===== src/rtl/mem_port_arbiter.sv =====
// Shared memory command port arbiter: fetch vs load/store,
// fixed-latency read tagging and start-up memory clear.
module mem_port_arbiter #(
  parameter int N           = 8,
  parameter int M           = 32,
  parameter int LAT         = 5,
  parameter int MAXWAIT     = 3,
  parameter int INIT_CYCLES = 2
) (
  input  logic         clk,
  input  logic         clr,
  input  logic         if_req,
  input  logic [N-1:0] if_addr,
  output logic         if_gnt,
  output logic         if_rvalid,
  output logic [M-1:0] if_rdata,
  input  logic         d_req,
  input  logic         d_rw,
  input  logic [N-1:0] d_addr,
  input  logic [M-1:0] d_wdata,
  output logic         d_gnt,
  output logic         d_rvalid,
  output logic [M-1:0] d_rdata,
  output logic [N-1:0] mem_mar,
  output logic [M-1:0] mem_data,
  output logic         mem_ce,
  output logic         mem_rw,
  output logic         mem_clr,
  input  logic [M-1:0] mem_rdata
);

  localparam int WW = (MAXWAIT < 1) ? 1 : $clog2(MAXWAIT + 1);
  localparam int IW = (INIT_CYCLES < 2) ? 1 : $clog2(INIT_CYCLES + 1);

  typedef enum logic {
    S_INIT,
    S_RUN
  } state_t;

  state_t state_q, state_d;
  logic [IW-1:0] init_cnt_q, init_cnt_d;
  logic [WW-1:0] wait_cnt_q, wait_cnt_d;

  logic         run;
  logic         fetch_win;

  logic [N-1:0] mar_q, mar_d;
  logic [M-1:0] data_q, data_d;
  logic         ce_q, ce_d;
  logic         rw_q, rw_d;
  logic         own_q, own_d;
  logic         mclr_q, mclr_d;

  logic [LAT-1:0] tag_v_q, tag_v_d;
  logic [LAT-1:0] tag_o_q, tag_o_d;

  // state register and start-up clear counter
  always_ff @(posedge clk) begin
    if (clr) begin
      state_q    <= S_INIT;
      init_cnt_q <= '0;
    end else begin
      state_q    <= state_d;
      init_cnt_q <= init_cnt_d;
    end
  end

  // next state: hold INIT for INIT_CYCLES cycles, then RUN forever
  always_comb begin
    state_d    = state_q;
    init_cnt_d = init_cnt_q;
    unique case (state_q)
      S_INIT: begin
        if (init_cnt_q == IW'(INIT_CYCLES - 1))
          state_d = S_RUN;
        else
          init_cnt_d = init_cnt_q + 1'b1;
      end
      S_RUN: begin
        state_d = S_RUN;
      end
      default: state_d = S_INIT;
    endcase
  end

  // grant outputs: data side wins unless fetch has starved
  always_comb begin
    run       = (state_q == S_RUN) && !clr;
    fetch_win = if_req &&
                (!d_req || (wait_cnt_q == WW'(MAXWAIT)));
    if_gnt    = run && fetch_win;
    d_gnt     = run && d_req && !fetch_win;
  end

  // starvation counter: consecutive denied fetch cycles, saturating
  always_comb begin
    wait_cnt_d = '0;
    if (run && if_req && !if_gnt) begin
      if (wait_cnt_q == WW'(MAXWAIT))
        wait_cnt_d = wait_cnt_q;
      else
        wait_cnt_d = wait_cnt_q + 1'b1;
    end
  end

  // command register contents from the winner; hold when idle
  always_comb begin
    mar_d  = mar_q;
    data_d = data_q;
    rw_d   = rw_q;
    own_d  = own_q;
    ce_d   = 1'b0;
    mclr_d = (state_d == S_INIT);
    if (if_gnt) begin
      mar_d  = if_addr;
      data_d = '0;
      rw_d   = 1'b0;
      own_d  = 1'b0;
      ce_d   = 1'b1;
    end else if (d_gnt) begin
      mar_d  = d_addr;
      data_d = d_wdata;
      rw_d   = d_rw;
      own_d  = 1'b1;
      ce_d   = 1'b1;
    end
  end

  // tag pipe fed by the issued command, one stage per latency cycle
  always_comb begin
    tag_v_d    = '0;
    tag_o_d    = '0;
    tag_v_d[0] = ce_q && !rw_q;
    tag_o_d[0] = own_q;
    for (int i = 1; i < LAT; i++) begin
      tag_v_d[i] = tag_v_q[i-1];
      tag_o_d[i] = tag_o_q[i-1];
    end
  end

  // command and tag registers
  always_ff @(posedge clk) begin
    if (clr) begin
      mar_q   <= '0;
      data_q  <= '0;
      ce_q    <= 1'b0;
      rw_q    <= 1'b0;
      own_q   <= 1'b0;
      mclr_q  <= 1'b1;
      tag_v_q <= '0;
      tag_o_q <= '0;
      wait_cnt_q <= '0;
    end else begin
      mar_q   <= mar_d;
      data_q  <= data_d;
      ce_q    <= ce_d;
      rw_q    <= rw_d;
      own_q   <= own_d;
      mclr_q  <= mclr_d;
      tag_v_q <= tag_v_d;
      tag_o_q <= tag_o_d;
      wait_cnt_q <= wait_cnt_d;
    end
  end

  // read return routing by the emerging tag
  always_comb begin
    if_rvalid = tag_v_q[LAT-1] && !tag_o_q[LAT-1] && !clr;
    d_rvalid  = tag_v_q[LAT-1] && tag_o_q[LAT-1] && !clr;
    if_rdata  = mem_rdata;
    d_rdata   = mem_rdata;
  end

  assign mem_mar  = mar_q;
  assign mem_data = data_q;
  assign mem_ce   = ce_q;
  assign mem_rw   = rw_q;
  assign mem_clr  = mclr_q;

endmodule


===== config.mk =====
export PLATFORM = asap7
export DESIGN_NAME = mem_port_arbiter
export DESIGN_NICKNAME = d
export VERILOG_FILES = /design/src/rtl/mem_port_arbiter.sv
export SDC_FILE = /design/constraint.sdc
export NUM_CORES = 1
export LEC_CHECK = 0
export BUFFER_PORTS_ARGS = -buffer_cell BUFx4_ASAP7_75t_R
export CAP_MARGIN = 20
export CORE_MARGIN = 2
export CORE_UTILIZATION = 42
export CORNER = TC
export CTS_BUF_LIST = BUFx8_ASAP7_75t_R BUFx16f_ASAP7_75t_R
export DETAILED_ROUTE_END_ITERATION = 10
export PLACE_DENSITY = 0.82
export SLEW_MARGIN = 10
export SYNTH_ARGS = -nofsm -noshare
export SYNTH_HDL_FRONTEND = slang
export SYNTH_SLANG_ARGS = --single-unit

===== constraint.sdc =====
# times in ps, capacitances in fF
create_clock -name clk -period 270 [get_ports clk]
set_input_delay 13.5 -clock clk [delete_from_list [all_inputs] [get_ports clk]]
set_output_delay 13.5 -clock clk [all_outputs]
set_load 1 [all_outputs]

==> key figures <==
Synth
  – Mapped cell area: 38.4 um2
  – Synth cell types: 21
  – Sequential area share after synthesis: 44.8%
  – Synth warn: 1
  – Simple-Gate Fraction of Synth Area: 20.2%
  – FF+latch count, synth: 59
  – Xor-xnor portion of the synthesized cell area: 0.417%
  – Adder-cell share of the synthesized area: 0%
  – Main combinational cell family by area after synthesis: buffers and inverters
  – Cells after Synth: 321
  – Syn Nets: 406
  – Compound-Gate Fraction of Synth Area: 12.3%
  – Syn Area/Cell: 0.120 um2

Global routing
  – Pin count of the biggest net entering global routing: 36
  – M2 GRT Util: 9.33%
  – Grt M4 use: 5.33%
  – Tot GR Track Use: 5.42%
  – GRT busiest layer: M2
  – First-pass GRT wire length: 1270 um
  – Congestion Overflow GR: 0
  – GR Util M3: 8.97%
  – Vias in the first global route: 2526

STA
  – Final hold slack: 7.65 ps
  – Max Transition Viols Final: 0
  – Worst-margin pin slew: 99.5 ps
  – Tmin final: 261 ps
  – RSZ-0062 raised after global routing: false
  – Slew headroom: 68.9%
  – Max Fclk: 3830 MHz
  – Fin Clk Skew: 2.29 ps
  – Fin Setup TNS: 0 ps
  – Final period util: 96.6%
  – Final Hold Viols: 0
  – Final WS setup: 9.17 ps
  – Endpoints failing setup: 0

Die
  – Core ar.: 87.2 um2
  – DIE AREA: 184 um2
  – IO Pins: 196
  – Die W: 13.6 um
  – Initial core utilization: 44.1%
  – Die height: 13.6 um
  – Rows: 34

Setup path
  – Crit Path Max Fanout: 35
  – Worst path arrival time: 247 ps
  – WS Path Type: flop to primary output
  – Reg2Reg Depth: 4
  – Critical Path End Type: primary output
  – CP max stage delay: 64 ps
  – RR Startpoint: wait_cnt_q[0]
  – Crit-path cells: NOR2x1 > AO211x2 > INVx4 > BUFx4
  – CP max-delay cell: DFFHQNx1
  – Critical path launch point: wait_cnt_q[0]
  – Capturing point of the worst reg2reg path: mem_data[28]
  – Type of origin of the critical path: flop
  – Required @ worst endpoint: 257 ps
  – Reg2reg setup slack: 24 ps

Pwr
  – Maximum vdd ir drop: 3.21 mV
  – Power per cell area: 12600 nW/um2
  – Pleak: 49.6 nW
  – Pwr Total: 0.599 mW

Finish
  – Area Overhead vs Synth: 23.3%
  – Non-Filler Instances: 434
  – Layout net count: 446
  – Share of cells above drive strength 1: 54.1%
  – Commonest non-fill, non-tap cell in the layout: BUFx4
  – Number of diodes: 0
  – Fillers: 439
  – Commonest cells after routing, fill and taps aside: BUFx4, DFFHQNx1, INVx1

CTS
  – Clk root buf: BUFx8
  – Worst-path clk slew: 14 ps
  – Worst-Skew Late Latency: 52 ps
  – CTS tree: done
  – Postcts setup bufs: 0
  – Clk buf depth: 2
  – Inserted Clock Buffers: 9
  – Number of H-tree levels: 3
  – Clock tree sinks: 59

Route
  – DR vias/cell: 6.02
  – Pre-antenna DRT Iters: 2
  – DR vias: 2614
  – Final WL: 814 um
  – DR DRC count: 0
  – Wire per inst: 1.88 um
  – Final ANT Viol Nets: 0
  – DRT iter0 DRCs: 62

Min path
  – Hold path startpoint: d_req
  – Worst Hold End: wait_cnt_q[0]
  – Worst hold path depth: 3
  – Hold Path Class: input pin to flop

Placement
  – RePlAce Congestion: 0.544
  – IO Port Bufs: 99
  – Setup WS pre-CTS: 30.6 ps
  – Placed cells: 415
  – Post-detail-place hpwl: 640 um

Run
  – Maxcap violations: 0

Run status
  – Outcome: finished, final reports clean
==> final cells by class <==
type | instances | area, um2 | share of cell area, %
Multi-Input combinational cell | 128 | 12.6 | 26.6
Timing Repair Buffer | 107 | 10.8 | 22.7
Clock inverter | 6 | 0.350 | 0.738
Sequential cell | 59 | 17.2 | 36.3
Clock buffer | 10 | 1.90 | 4.00
Tap cell | 68 | 1.98 | 4.18
Inverter | 56 | 2.57 | 5.42
==> sequential cells by signal (all words and copies together), names as in the netlist, 2 cells and up <==
signal and count:
mem_data 32, init_cnt_q 2, mem_mar 8, tag_v_q 5
tag_o_q 5, wait_cnt_q 2
==> per-stage QoR <==
step / cell area, um2 / utilization, %
floorplan: 38.4 / -
global placement: 44.9 / 51.5
detailed placement: 44.9 / 51.5
CTS: 47.4 / 54.3
global route: 47.4 / 54.3
finish: 47.4 / 54.3
==> synthesized netlist by cell type <==
cell       n  area (um2)
BUFx6f     4       0.583
AND3x1     2       0.175
INVx6      1       0.117
INVx1     54        2.36
XOR2x2     1       0.160
AND2x2     1      0.0875
OR2x2     34        2.97
AO21x1     1      0.0875
NOR2x1    11       0.962
NAND2x1    9       0.787
AND4x1    10        1.02
BUFx3      3       0.262
OA211x2   35        4.08
AO211x2    1       0.233
BUFx2     70        5.10
OR3x1     20        1.75
DFFHQNx1  59        17.2
OA21x2     2       0.204
BUFx4f     1       0.117
AO21x2     1       0.102
INVx2      1      0.0583
==> power by group <==
group | total [mW] | internal [mW] | switching [mW]
Combinational | 0.0751 | 0.0470 | 0.0280
Clock | 0.245 | 0.144 | 0.101
Sequential | 0.279 | 0.275 | 0.00422
Total | 0.599 | 0.466 | 0.134
==> worst max-delay path, delay by kind of cell (launching register included) <==
kind / cells / cell delay, ps
compound gates: 1 / 34
simple gates: 1 / 17
buf+inv: 2 / 65
flops: 1 / 64
==> what timing repair did <==
item | in CTS | in global routing
endpoints found under the hold margin | 2 | 0
pin swaps | 0 | 0
resized for setup | 1 | 1
endpoints found under the setup margin | 1 | 1
hold buffers | 3 | 0
==> per-layer routing <==
| layer | wire, um | share of wire [%] | vias to the layer above |
|---|---|---|---|
| M6 | 2 | 0.25 | 0 |
| M5 | 96 | 12 | 21 |
| M4 | 143 | 18 | 141 |
| M1 | - | - | 1030 |
| M7 | 0 | 0 | - |
| M3 | 317 | 39 | 194 |
| M2 | 254 | 31 | 1228 |
==> logic make-up (layout without fill, tap and decap cells) <==
group / Yosys count / after routing
XOR/XNOR: 1 / 1
AO/OA/AOI/OAI: 40 / 40
buffers and inverters: 134 / 179
flip-flops: 59 / 59
AND/OR/NAND/NOR: 87 / 87
==> how the worst max path moves through the flow <==
stage                   end  depth (start not counted)
2_1_floorplan  mem_data[22]                          5
3_3_place_gp   mem_data[13]                          4
3_5_place_dp    mem_data[4]                          4
4_1_cts               d_gnt                          4
5_1_grt               d_gnt                          4
6_report              d_gnt                          4
(Power assumes the default switching activity.)
